<file path="config.mk">
export PLATFORM = asap7
export DESIGN_NAME = ram_bus_arbiter
export DESIGN_NICKNAME = d
export VERILOG_FILES = /design/src/rtl/mock8080_pkg.sv /design/src/rtl/rr_arb2.sv /design/src/rtl/ram_bus_arbiter.sv
export SDC_FILE = /design/constraint.sdc
export NUM_CORES = 1
export LEC_CHECK = 0
export ABC_AREA = 1
export BUFFER_PORTS_ARGS = -buffer_cell BUFx2_ASAP7_75t_R
export CAP_MARGIN = 10
export CORE_MARGIN = 2
export CORE_UTILIZATION = 38
export CORNER = TC
export CTS_CLUSTER_SIZE = 20
export DETAILED_ROUTE_END_ITERATION = 8
export GPL_TIMING_DRIVEN = 0
export HOLD_SLACK_MARGIN = 3.0
export SLEW_MARGIN = 20
export SYNTH_ARGS = -nofsm -noshare
export SYNTH_HDL_FRONTEND = slang
export SYNTH_SLANG_ARGS = --single-unit
export TNS_END_PERCENT = 50
</file>
<file path="constraint.sdc">
# times in ps, capacitances in fF
create_clock -name clk_qzt -period 250 [get_ports clk_qzt]
set_input_delay 25 -clock clk_qzt [delete_from_list [all_inputs] [get_ports clk_qzt]]
set_output_delay 25 -clock clk_qzt [all_outputs]
set_load 0.5 [all_outputs]
</file>
<file path="src/rtl/mock8080_pkg.sv">
// ---------------------------------------------------------------------------
// mock8080_pkg : shared constants for the RAM bus arbiter slice. Rev 1.0
// ---------------------------------------------------------------------------
`default_nettype none

package mock8080_pkg;

  localparam int AW_DEFAULT     = 8;
  localparam int DW_DEFAULT     = 8;
  localparam int RD_LAT_DEFAULT = 2;

  localparam logic [1:0] ST_IDLE = 2'd0;
  localparam logic [1:0] ST_ADDR = 2'd1;
  localparam logic [1:0] ST_WAIT = 2'd2;
  localparam logic [1:0] ST_ACK  = 2'd3;

endpackage

`default_nettype wire

</file>
<file path="src/rtl/rr_arb2.sv">
// ---------------------------------------------------------------------------
// rr_arb2 : two-way arbiter, round-robin or fixed priority. Rev 1.0
// ---------------------------------------------------------------------------
`default_nettype none

module rr_arb2 #(
  parameter int PRIO_MODE = 0
) (
  input  logic       clk_qzt,
  input  logic       reset,
  input  logic [1:0] req_i,
  input  logic       take_i,
  output logic       valid_o,
  output logic       idx_o
);

  logic last_owner_q;
  logic last_owner_d;

  always_comb begin
    valid_o = |req_i;
    if (req_i == 2'b11) begin
      idx_o = (PRIO_MODE != 0) ? 1'b0 : ~last_owner_q;
    end else begin
      idx_o = req_i[1];
    end
    last_owner_d = take_i ? idx_o : last_owner_q;
  end

  // Reset to 1 so master 0 wins the very first tie.
  always_ff @(posedge clk_qzt or posedge reset) begin
    if (reset) begin
      last_owner_q <= 1'b1;
    end else begin
      last_owner_q <= last_owner_d;
    end
  end

endmodule

`default_nettype wire

</file>
<file path="src/rtl/ram_bus_arbiter.sv">
// ---------------------------------------------------------------------------
// ram_bus_arbiter : shares the single-port RAM between CPU and loader. Rev 1.0
// ---------------------------------------------------------------------------
`default_nettype none

module ram_bus_arbiter
  import mock8080_pkg::*;
#(
  parameter int AW        = AW_DEFAULT,
  parameter int DW        = DW_DEFAULT,
  parameter int RD_LAT    = RD_LAT_DEFAULT,
  parameter int PRIO_MODE = 0
) (
  input  logic          clk_qzt,
  input  logic          reset,
  input  logic          m0_req,
  input  logic          m0_we,
  input  logic [AW-1:0] m0_addr,
  input  logic [DW-1:0] m0_wdata,
  output logic          m0_ack,
  output logic [DW-1:0] m0_rdata,
  input  logic          m1_req,
  input  logic          m1_we,
  input  logic [AW-1:0] m1_addr,
  input  logic [DW-1:0] m1_wdata,
  output logic          m1_ack,
  output logic [DW-1:0] m1_rdata,
  output logic [AW-1:0] ram_addr,
  output logic [DW-1:0] ram_wdata,
  output logic          ram_we,
  input  logic [DW-1:0] ram_rdata,
  output logic          busy,
  output logic          owner
);

  if (RD_LAT < 1 || RD_LAT > 15) begin : g_bad_rd_lat
    $error("ram_bus_arbiter: RD_LAT must be in 1..15");
  end

  localparam logic [3:0] LAT_LOAD = 4'(RD_LAT);

  logic [1:0]    state_q, state_d;
  logic [3:0]    cnt_q, cnt_d;
  logic [AW-1:0] addr_q, addr_d;
  logic [DW-1:0] wdata_q, wdata_d;
  logic          we_q, we_d;
  logic          owner_q, owner_d;
  logic          ram_we_q, ram_we_d;
  logic          m0_ack_q, m0_ack_d;
  logic          m1_ack_q, m1_ack_d;
  logic [DW-1:0] m0_rdata_q, m0_rdata_d;
  logic [DW-1:0] m1_rdata_q, m1_rdata_d;

  logic          gnt_valid;
  logic          gnt_idx;
  logic          take;

  rr_arb2 #(
    .PRIO_MODE (PRIO_MODE)
  ) u_arb (
    .clk_qzt (clk_qzt),
    .reset   (reset),
    .req_i   ({m1_req, m0_req}),
    .take_i  (take),
    .valid_o (gnt_valid),
    .idx_o   (gnt_idx)
  );

  always_comb begin
    state_d    = state_q;
    cnt_d      = cnt_q;
    addr_d     = addr_q;
    wdata_d    = wdata_q;
    we_d       = we_q;
    owner_d    = owner_q;
    ram_we_d   = 1'b0;
    m0_ack_d   = 1'b0;
    m1_ack_d   = 1'b0;
    m0_rdata_d = m0_rdata_q;
    m1_rdata_d = m1_rdata_q;
    take       = 1'b0;

    case (state_q)
      ST_IDLE: begin
        if (gnt_valid) begin
          take     = 1'b1;
          owner_d  = gnt_idx;
          addr_d   = gnt_idx ? m1_addr  : m0_addr;
          wdata_d  = gnt_idx ? m1_wdata : m0_wdata;
          we_d     = gnt_idx ? m1_we    : m0_we;
          // Registered strobe so ram_we is high for exactly the ADDR cycle.
          ram_we_d = gnt_idx ? m1_we    : m0_we;
          state_d  = ST_ADDR;
        end
      end
      ST_ADDR: begin
        if (we_q) begin
          m0_ack_d = ~owner_q;
          m1_ack_d = owner_q;
          state_d  = ST_ACK;
        end else begin
          cnt_d   = LAT_LOAD;
          state_d = ST_WAIT;
        end
      end
      ST_WAIT: begin
        if (cnt_q == 4'd1) begin
          if (owner_q) begin
            m1_rdata_d = ram_rdata;
          end else begin
            m0_rdata_d = ram_rdata;
          end
          m0_ack_d = ~owner_q;
          m1_ack_d = owner_q;
          state_d  = ST_ACK;
        end else begin
          cnt_d = cnt_q - 4'd1;
        end
      end
      ST_ACK: begin
        state_d = ST_IDLE;
      end
      default: begin
        state_d = ST_IDLE;
      end
    endcase
  end

  always_ff @(posedge clk_qzt or posedge reset) begin
    if (reset) begin
      state_q    <= ST_IDLE;
      cnt_q      <= 4'd0;
      addr_q     <= '0;
      wdata_q    <= '0;
      we_q       <= 1'b0;
      owner_q    <= 1'b0;
      ram_we_q   <= 1'b0;
      m0_ack_q   <= 1'b0;
      m1_ack_q   <= 1'b0;
      m0_rdata_q <= '0;
      m1_rdata_q <= '0;
    end else begin
      state_q    <= state_d;
      cnt_q      <= cnt_d;
      addr_q     <= addr_d;
      wdata_q    <= wdata_d;
      we_q       <= we_d;
      owner_q    <= owner_d;
      ram_we_q   <= ram_we_d;
      m0_ack_q   <= m0_ack_d;
      m1_ack_q   <= m1_ack_d;
      m0_rdata_q <= m0_rdata_d;
      m1_rdata_q <= m1_rdata_d;
    end
  end

  assign ram_addr  = addr_q;
  assign ram_wdata = wdata_q;
  assign ram_we    = ram_we_q;
  assign m0_ack    = m0_ack_q;
  assign m1_ack    = m1_ack_q;
  assign m0_rdata  = m0_rdata_q;
  assign m1_rdata  = m1_rdata_q;
  assign busy      = (state_q != ST_IDLE);
  assign owner     = owner_q;

endmodule

`default_nettype wire

</file>
Yosys cells after proc, flatten, opt, wreduce, memory -nomap -nowiden

Cells that the tools add are included.
W data, S select, Z words.

$add $sub $neg: 1
Eq/ne operators: 9
Muxes and demuxes: 21
Bitwise operators: 2
Reductions and logical operators: 9

Operators with widths:

| kind                  | number |
|---|---|
| $mux W8               | 2 |
| $mux W1               | 11 |
| $reduce_and A3 Y1     | 3 |
| $mux W4               | 2 |
| $ne A2 B2 Y1 const B  | 4 |
| $pmux W2 S4           | 1 |
| $pmux W4 S2           | 1 |
| $eq A2 B2 Y1 const B  | 3 |
| $eq A4 B1 Y1 const B  | 1 |
| $mux W2               | 2 |
| $pmux W1 S2           | 2 |
| $reduce_and A2 Y1     | 2 |
| $reduce_bool A2 Y1    | 2 |
| $sub A4 B1 Y4 const B | 1 |
| $eq A2 B1 Y1 const B  | 1 |
| $logic_not A2 Y1      | 1 |
| $not A1 Y1            | 2 |
| $reduce_or A2 Y1      | 1 |

Register bits: 44
Input port bits: 46
Output and inout port bits: 37
Word-level logic and storage cells: 54

Depth between registers and ports, before layout

Gate-level depths: netlist of the first run.

Word-level depth: 5
Mapped depth: 7
Gate-level depth less buffers: 6

Cells and area by module

From an unflattened synthesis of the first run, not the netlist that was laid out.

Cells, all modules: 284
Area total of the unflattened synthesis: 38.754 um^2

Modules (own cells, without submodules):

| module          | instances | cells each | area an instance (um^2) | sequential area each (um^2) |
|---|---|---|---|---|
| ram_bus_arbiter | 1         | 274        | 37.718                  | 16.300 |
| rr_arb2         | 1         | 10         | 1.035                   | 0.379 |

Worst setup path before layout of the first run

OpenSTA, ideal clock, no wires.

Path kind: register -> register
From: register state_q[0]
To: register m0_rdata_q[0], in the netlist m0_rdata[0]
Arrival: 207.5 ps
Required time: 224.6 ps
Slack: 17.0 ps
Stages on the path, launching flop included: 7
Buffers on the path: 1
Cell sequence: DFFASRHQNx1 INVx2 NOR2x2 NAND3x2 BUFx6f OAI21x1 OAI21x1

Cells in the longest elaborated chain, start to end: 2

RTL lines:

| what                        | RTL line               | RTL |
|---|---|---|
| start, declared             | ram_bus_arbiter.sv:42  | `logic [1:0] state_q, state_d;` |
| start signal, assigned      | ram_bus_arbiter.sv:143 | `state_q <= state_d;` |
| $eq A2 B2 Y1                | ram_bus_arbiter.sv:83  | `case (state_q)` |
| $reduce_and A3 Y1 (no line) | n/a                    |  |
| end signal, assigned        | ram_bus_arbiter.sv:152 | `m0_rdata_q <= m0_rdata_d;` |
| end, declared               | ram_bus_arbiter.sv:51  | `logic [DW-1:0] m0_rdata_q, m0_rdata_d;` |

No other way between the ends.
A chain may end at the register's enable or synchronous reset.

Worst setup path after layout of the first run

From: register owner_q, in the netlist owner
To: output owner

RTL lines:

| what                   | RTL line               | RTL |
|---|---|---|
| start, declared        | ram_bus_arbiter.sv:47  | `logic owner_q, owner_d;` |
| start signal, assigned | ram_bus_arbiter.sv:148 | `owner_q <= owner_d;` |
| end, declared          | ram_bus_arbiter.sv:33  | `output logic owner` |

No word-level cell between the ends.

==> results of run 1 <==
-- per-layer routing --
metal	up-vias	GRT usage	routed length (um)
M7	-	0	0
M6	0	0	0
M5	0	0.0223	60
M4	54	0.0271	75
M3	149	0.119	436
M2	1551	0.111	290
M1	1178	-	-
-- per-stage QoR --
step	setup WS, ps	utilization	area, sq um
after CTS	1.54	0.584	53.0
after global placement	-14.4	0.500	45.4
after floorplan	17.0	-	37.4
after detailed placement	-0.679	0.504	45.8
final	11.5	0.593	53.9
after global routing	1.33	0.593	53.9
-- registers in the layout, summed over array words and instances (netlist names), 2 cells and up --
name,cells
m0_rdata,8
m1_rdata,8
ram_addr,8
ram_wdata,8
cnt_q,4
state_q,2
-- worst max-delay path, delay by kind of cell, from the launching register on --
kind / cells / cell delay (ps)
flip-flops: 1 / 83
buffers and inverters: 3 / 71
-- synth_stat cells, drive strengths merged --
cell / number / area [sq um]
XNOR2: 1 / 0.160
OAI22: 17 / 2.48
NAND3: 1 / 0.292
BUF: 11 / 1.57
OR3: 1 / 0.0875
AND2: 2 / 0.175
INV: 58 / 2.67
DFFASRHQN: 44 / 16.7
AO21: 3 / 0.262
TIEHI: 1 / 0.0437
NAND2: 17 / 1.66
NOR2: 21 / 1.95
AOI21: 3 / 0.350
AND3: 3 / 0.262
OA21: 1 / 0.102
OAI21: 58 / 6.77
-- where the power goes --
part,internal [mW],leakage [nW],switching [mW]
combinational,0.316,28.4,0.375
sequential,0.357,7.72,0.0626
clock,0.0272,0.674,0.0761
total,0.700,36.8,0.513
-- cell families (layout without fill, tap and decap cells) --
kind of cell,Yosys count,after routing
compound gates,82,82
xor+xnor,1,1
buf+inv,69,259
flops,44,44
other cells,1,44
simple gates,45,45
-- timing repair --
item	CTS	global route
hold buffers	88	1
setup endpoints to repair	11	12
endpoints found under the hold margin	55	1
resized for setup	3	1
setup buffers	1	9
-- final cells by class --
type | instances | area [sq um]
clock inverter | 3 | 0.277
tap | 70 | 2.04
clock buffer | 5 | 0.365
sequential | 44 | 16.7
fill | 491 | 36.9
buffer | 11 | 1.65
tie | 44 | 1.92
multi-input combinational | 128 | 14.6
inverter | 58 | 2.70
timing repair buffer | 182 | 13.7
-- worst max-delay path by stage --
| stage | from | end | slack (ps) | cells after the start |
|---|---|---|---|---|
| floorplan | state_q[0]$_DFFE_PP0P_ | m0_rdata[0]$_DFFE_PP0P_ | 17 | 6 |
| detailed placement | state_q[0]$_DFFE_PP0P_ | m1_rdata[0]$_DFFE_PP0P_ | -0.7 | 6 |
| finish | owner$_DFFE_PP0P_ | owner | 12 | 3 |
| CTS | state_q[1]$_DFFE_PP0P_ | m1_rdata[0]$_DFFE_PP0P_ | 2 | 5 |
| global route | cnt_q[1]$_DFFE_PP0P_ | m1_rdata[5]$_DFFE_PP0P_ | 1 | 6 |
| global placement | reset | u_arb.last_owner_q$_DFFE_PP1P_ | -14 | 2 |
==> impl_metrics.toml, run 1 <==
[timing]
final.setup.tns_ps = 0
timing.hold.ws_ps = 12.6
hold_viol = 0
fin_worst_skew_ps = 5.93
worst_pin_slew_ps = 99.2
period_needed_ps = 238
min_period_over_period = 0.954
fmax_mhz = 4190
rsz0062_at_grt = "no"
slew_viol_final = 0
setup_viol = 0
slew_headroom = 0.690

[global_route]
grt_max_degree = 25
gr-total-overflow = 0
grt_usage = 0.0572
grt_pass1_wl_um = 1370
grt_pass1_vias = 2887

[layout]
stdcell_count = 545
diodes = 0
mostFrequentLayoutCells = "BUFx2 (177), OAI21x1 (58), INVx1 (52), DFFASRHQNx1 (44), TIEHIx1 (44)"
drive_above_1_share = 0.457
final_nets = 520
area_growth_pct = 51.8
layout_commonest_cell = "BUFx2"

[yosys]
synth-seq-cells = 44
ys_seq_area_frac = 0.470
synth_simple_gate_area_share = 0.125
synth_xor_area_frac = 0.00452
synthAdderAreaFrac = 0
yosysUniqueCellTypes = 25
postSynthCellCount = 242
synth_compound_area_frac = 0.280
yosys_warnings = 1
synth_area_sq_um = 35.5
synth_area_per_cell_sq_um = 0.147
synth_comb_area_leader = "compound AO/OA/AOI/OAI gates"

[worst_setup_path]
crit_arrival_ps = 213
worst_path_largest_cell_delay_ps = 83
r2r_end = "m1_rdata[1]$_DFFE_PP0P_"
cp_data_required_time_ps = 225
crit_fanout = 10
worstRegToRegCells = 6
r2r_start = "cnt_q[1]$_DFFE_PP0P_"
slowest_stage = "DFFASRHQNx1"
crit_path_end_kind = "primary output"
cp-start-kind = "register"
path_cells = "INVx2 -> BUFx6f -> BUFx2"
reg2reg_slack_ps = 12
path_class = "reg2out"

[floorplanning]
io_pins = 83
core-area_sq_um = 90.8
die_y_um = 13.7
start_util = 0.391
die-area_sq_um = 187
rows = 35
die_x_um = 13.7

[power]
p_leak_nw = 36.8
power.density_nw_per_um2 = 22500
vdd_drop_max_mv = 5.51
power_mw = 1.21

[hold_path]
holdPathEnd = "ram_wdata[6]$_DFFE_PP0P_"
hold_path_depth = 5
hold_path.class = "in2reg"
hold_start = "m1_wdata[6]"

[drt]
wirelength_um = 863
vias = 2932
wl_per_cell_um = 1.58
via_per_inst = 5.38
drc = 0
firstDrtPassIters = 2
drtIter0Drc = 44
ant_nets = 0

[cts]
cts_tree = "built"
cts.sinks = 44
htreeDepth = 2
clk_latency_ps = 57
clock-root-buffer = "BUFx2"
clock_path_buffers = 2
cts.reportedPaths.clkPinSlew_ps = 46
cts_made_buffers = 5

[placed_design]
portBuffers = 82
dpl.cell_count = 438
hpwl_um = 634
gp_congestion = 0.554

[flow_run]
max-cap-violations = 0

[status]
status = "finished clean"
(Power assumes the default switching activity.)
==> run 2, diff against run 1 <==
CELL_PAD_IN_SITES_DETAIL_PLACEMENT = 1   (was unset)
CELL_PAD_IN_SITES_GLOBAL_PLACEMENT = 1   (was unset)
PLACE_DENSITY_LB_ADDON = 0.1   (was unset)
==> run 2 against run 1 <==
Effect of this change: global-route usage is 1.1 points higher; via count is 3.1% higher; design area is 0.62% higher; largest cell class unchanged; die area stayed put.
==> impl_metrics.toml, run 2 (synthesis results as in run 1) <==
[cts]
cts.sinks = 44
htreeDepth = 2
cts_made_buffers = 5
clock-root-buffer = "BUFx2"
cts.reportedPaths.clkPinSlew_ps = 44
cts_tree = "built"
clock_path_buffers = 2
clk_latency_ps = 59

[layout]
final_nets = 523
diodes = 0
layout_commonest_cell = "BUFx2"
stdcell_count = 548
mostFrequentLayoutCells = "BUFx2 (176), OAI21x1 (58), INVx1 (53), DFFASRHQNx1 (44), TIEHIx1 (44)"
utilization = 0.597
area_growth_pct = 52.7
drive_above_1_share = 0.458

[timing]
setup_viol = 0
min_period_over_period = 0.978
final.setup.tns_ps = 0
worst_pin_slew_ps = 69.4
fmax_mhz = 4090
hold_viol = 0
fin_worst_skew_ps = 6.86
rsz0062_at_grt = "yes"
setup_ws_ps = 5.57
slew_viol_final = 0
period_needed_ps = 244
slew_headroom = 0.783
timing.hold.ws_ps = 6.28

[worst_setup_path]
path_class = "reg2reg"
critPathBufInv = 1
slowest_stage = "DFFASRHQNx1"
crit_path_end_kind = "register"
crit_arrival_ps = 282
path_cells = "NOR2x2 -> NAND3x2 -> BUFx6f -> OAI21x1 -> OAI21x1"
crit_top_cell = "OAI21x1"
crit_fanout = 10
critPathTopFamily = "flip-flops"
cp_data_required_time_ps = 288
worst_path_largest_cell_delay_ps = 92
cp-start-kind = "register"

[power]
pwr-share-comb = 0.571
power_frac_clock = 0.090
switching_share = 0.423
power.density_nw_per_um2 = 23000
vdd_drop_max_mv = 5.56
p_leak_nw = 37.6
seq_power_share = 0.339
p_int_mw = 0.719
p_sw_mw = 0.527

[floorplanning]
start_util = 0.391
die_x_um = 13.7
die-area_sq_um = 187
core-area_sq_um = 90.8
rows = 35
die_y_um = 13.7
io_pins = 83

[placed_design]
gp_congestion = 0.552
hpwl_um = 665
portBuffers = 82
pre_cts_ws_ps = -1.15
dpl.cell_count = 439

[drt]
firstDrtPassIters = 3
via_per_inst = 5.52
wirelength_um = 1040
ant_nets = 0
vias = 3023
drc = 0
drtIter0Drc = 57
wl_per_cell_um = 1.89

[global_route]
grt_max_degree = 18
gr-total-overflow = 0
grt_usage = 0.0682
grt_pass1_wl_um = 1590
grt_pass1_vias = 3045

[hold_path]
hold_path.class = "in2async"

[flow_run]
max-cap-violations = 0

[status]
status = "finished clean"
-- run 2: timing repair --
action                                  CTS  global route
endpoints found under the setup margin   11            17
pin swaps                                 0             2
gates resized for setup                   1             1
setup buffers                             2            11
hold buffers                             88             0
hold endpoints to repair                 47             0
-- run 2: worst min-delay path, cell delays in order --
cell and delay, ps:
BUFx2 15, BUFx2 17, BUFx2 18, INVx2 25
-- run 2: layer usage --
metal  wire length (um)  track usage  share of wire
M2                  335        0.124           0.32
M3                  550        0.151           0.53
M4                   97       0.0330          0.094
M5                   51       0.0230          0.049
M6                    0            0              0
M7                    0            0              0
-- run 2: final cells by class --
type                    count  area, sq um
fillers                   747         36.6
flip-flops and latches     44         16.7
multi-input cells         128         14.6
repair buffers            185         14.0
inverters                  58         2.68
well taps                  70         2.04
tie cells                  44         1.92
plain buffers              11         1.62
clock buffers               6        0.539
clock inverters             2        0.175
-- run 2: worst paths after layout --
kind                                          start                        to  slack [ps]  depth (start not counted)
setup / recovery             state_q[1]$_DFFE_PP0P_   m1_rdata[1]$_DFFE_PP0P_           6                          5
hold / removal                                reset   m0_rdata[3]$_DFFE_PP0P_           6                          4
setup reg to reg             state_q[1]$_DFFE_PP0P_   m1_rdata[1]$_DFFE_PP0P_           6                          5
hold reg to reg            ram_wdata[6]$_DFFE_PP0P_  ram_wdata[6]$_DFFE_PP0P_          55                          1
max in group asynchronous                     reset   m1_rdata[1]$_DFFE_PP0P_         146                          6
min in group clk_qzt                         m1_req    state_q[0]$_DFFE_PP0P_           7                          3
-- run 2: stage by stage --
step | instance area [sq um] | total power, mW
finish | 54.2 | 1.25
global route | 54.2 | 1.30
CTS | 53.2 | 1.22
detailed placement | 45.9 | 1.07
global placement | 45.4 | 1.06
floorplan | 37.4 | 0.897
-- run 2: power groups by stage --
stage               sequential (mW)  combinational (mW)  clock, mW
floorplan                     0.429               0.468          0
global placement              0.437               0.621          0
detailed placement            0.437               0.632          0
CTS                           0.424               0.685      0.113
global route                  0.428               0.753      0.118
finish                        0.423               0.712      0.112
==> run 3, diff against run 2 <==
PLACE_DENSITY = 0.81   (was unset)
PLACE_DENSITY_LB_ADDON = unset   (was 0.1)
SETUP_SLACK_MARGIN = 15.0   (was unset)
SYNTH_HIERARCHICAL = 1   (was unset)
SYNTH_MINIMUM_KEEP_SIZE = 0   (was unset)
==> run 3 against run 2 <==
Effect of this change: area after synthesis is 9.1% higher; count of clock-buffer cells in the layout rose by 1; critical path depth is the same; largest power group unchanged; core utilization decreased by 4.6 points; via count fell by 5.8%; synthesized cell count is 17% higher; critical path type unchanged; sequential power is 8.7% lower; power is 3.2% lower.
==> impl_metrics.toml, run 3 <==
[status]
status = "finished clean"

[timing]
period_needed_ps = 226
slew_viol_final = 0
slew_headroom = 0.713
fin_worst_skew_ps = 4.51
rsz0062_at_grt = "yes"
timing.hold.ws_ps = 5.93
fmax_mhz = 4430
worst_pin_slew_ps = 92.0
setup_viol = 0
hold_viol = 0
final.setup.tns_ps = 0
setup_ws_ps = 24.4
min_period_over_period = 0.902

[placed_design]
dpl-instance-area_sq_um = 49.0
hpwl_um = 718
portBuffers = 82
pre_cts_ws_ps = -16.2
dpl.cell_count = 481
gp_congestion = 0.533

[worst_setup_path]
path_class = "reg2reg"
cp_data_required_time_ps = 290
cp-start-kind = "register"
path_cells = "BUFx6f -> BUFx3 -> BUFx2 -> OAI21x1 -> NAND2x2"
slowest_stage = "DFFASRHQNx1"
crit_arrival_ps = 266
worst_path_largest_cell_delay_ps = 66
crit_path_end_kind = "register"
crit_fanout = 10
reg2reg_slack_ps = 24

[power]
p_sw_mw = 0.487
pwr-share-comb = 0.587
seq_power_share = 0.320
vdd_drop_max_mv = 6.40
power_mw = 1.21
power_frac_clock = 0.093
p_int_mw = 0.720
p_leak_nw = 40.4
switching_share = 0.403
power.density_nw_per_um2 = 22400

[floorplanning]
rows = 36
die-area_sq_um = 199
die_y_um = 14.1
die_x_um = 14.1
core-area_sq_um = 97.6
io_pins = 83
start_util = 0.397

[layout]
final_nets = 503
fin_area_sq_um = 53.8
stdcell_count = 530
layout_commonest_cell = "BUFx2"
area_growth_pct = 38.9
mostFrequentLayoutCells = "BUFx2 (112), INVx1 (59), DFFASRHQNx1 (44), TIEHIx1 (44), NOR2x1 (41)"
drive_above_1_share = 0.400
diodes = 0
utilization = 0.551

[drt]
wl_per_cell_um = 1.75
firstDrtPassIters = 3
vias = 2848
drtIter0Drc = 29
wirelength_um = 929
via_per_inst = 5.37
drc = 0
ant_nets = 0

[yosys]
yosysUniqueCellTypes = 26
synth_area_sq_um = 38.8
synthFlopType = "DFFASRHQNx1"
postSynthCellCount = 284
synth_top_area_share = 0.430
synth.area.top_cells = "DFFASRHQNx1 (43%), NOR2x1 (9.3%), NAND3x1 (7.0%)"
synthArstFlopShare = 1.00
ys_seq_area_frac = 0.430
yosysTopAreaCell = "DFFASRHQNx1"
synth-seq-cells = 44
synth.most_common_cell = "INVx1"
synth_area_per_cell_sq_um = 0.136
synth_common_cells = "INVx1 (60), DFFASRHQNx1 (44), NOR2x1 (41)"
yosys_warnings = 33

[cts]
cts.sinks = 44
clock_path_buffers = 2
cts_made_buffers = 5
clock-root-buffer = "BUFx2"
cts.reportedPaths.clkPinSlew_ps = 44
htreeDepth = 2
cts_tree = "built"
clk_latency_ps = 55

[global_route]
grt_max_degree = 26
grt_usage = 0.0572
grt_pass1_vias = 2808
grt_pass1_wl_um = 1440
gr-total-overflow = 0

[flow_run]
max-cap-violations = 0

[hold_path]
hold_path.class = "in2reg"
[run 3: cell count changes after synthesis, sizes merged, moves of 2 or more]
cell and change:
OAI21 -36, AO21 +33, NOR2 +23, OAI22 -17, NAND3 +16, NAND2 +10, INV +9, AOI211 +2
[run 3: routing by layer]
| layer | wire length (um) | global-route usage |
|---|---|---|
| M2 | 326 | 0.107 |
| M3 | 434 | 0.112 |
| M4 | 141 | 0.0479 |
| M5 | 27 | 0.0143 |
| M6 | 0 | 0 |
| M7 | 0 | 0 |
[run 3: worst paths after layout]
path	start	end	depth (start not counted)
max in group asynchronous	reset	m1_rdata[1]$_DFFE_PP0P_	5
max	owner$_DFFE_PP0P_	m1_rdata[1]$_DFFE_PP0P_	5
min in group asynchronous	reset	u_arb/last_owner_q$_DFFE_PP1P_	5
min	ram_rdata[5]	m1_rdata[5]$_DFFE_PP0P_	4
max reg2reg	owner$_DFFE_PP0P_	m1_rdata[1]$_DFFE_PP0P_	5
min reg2reg	m0_rdata[0]$_DFFE_PP0P_	m0_rdata[0]$_DFFE_PP0P_	3
[run 3: timing repair]
item,4_1_cts,5_1_grt
endpoints found under the hold margin,37,4
pin swaps,1,1
resized for setup,15,8
setup buffers,12,6
endpoints found under the setup margin,39,16
hold buffers,19,4
[run 3: logic make-up (layout without fill, tap and decap cells)]
logic type,Yosys count,count (layout),synth area share
simple gates,96,96,0.278
compound gates,63,63,0.169
flops,44,44,0.430
other cells,2,44,0.00226
buf+inv,79,211,0.120
[run 3: layout make-up]
type / count / area, sq um
flip-flops and latches: 44 / 16.7
plain buffers: 12 / 2.23
well taps: 72 / 2.10
clock inverters: 1 / 0.0729
tie cells: 44 / 1.92
repair buffers: 124 / 9.67
fillers: 763 / 43.8
inverters: 67 / 3.19
clock buffers: 7 / 0.642
multi-input cells: 159 / 17.3
[run 3: critical path, delay by kind of cell, from the launching register on]
kind	cells	cell delay, ps
flip-flops	1	66
buffers and inverters	3	105
AO/OA/AOI/OAI	1	22
AND/OR/NAND/NOR	1	13
[run 3: power groups by stage]
| stage | clock network (mW) | registers (mW) | logic, mW |
|---|---|---|---|
| after floorplan | 0 | 0.406 | 0.454 |
| after global placement | 0 | 0.410 | 0.602 |
| after detailed placement | 0 | 0.413 | 0.611 |
| after CTS | 0.113 | 0.386 | 0.683 |
| after global routing | 0.120 | 0.391 | 0.751 |
| final | 0.112 | 0.386 | 0.709 |
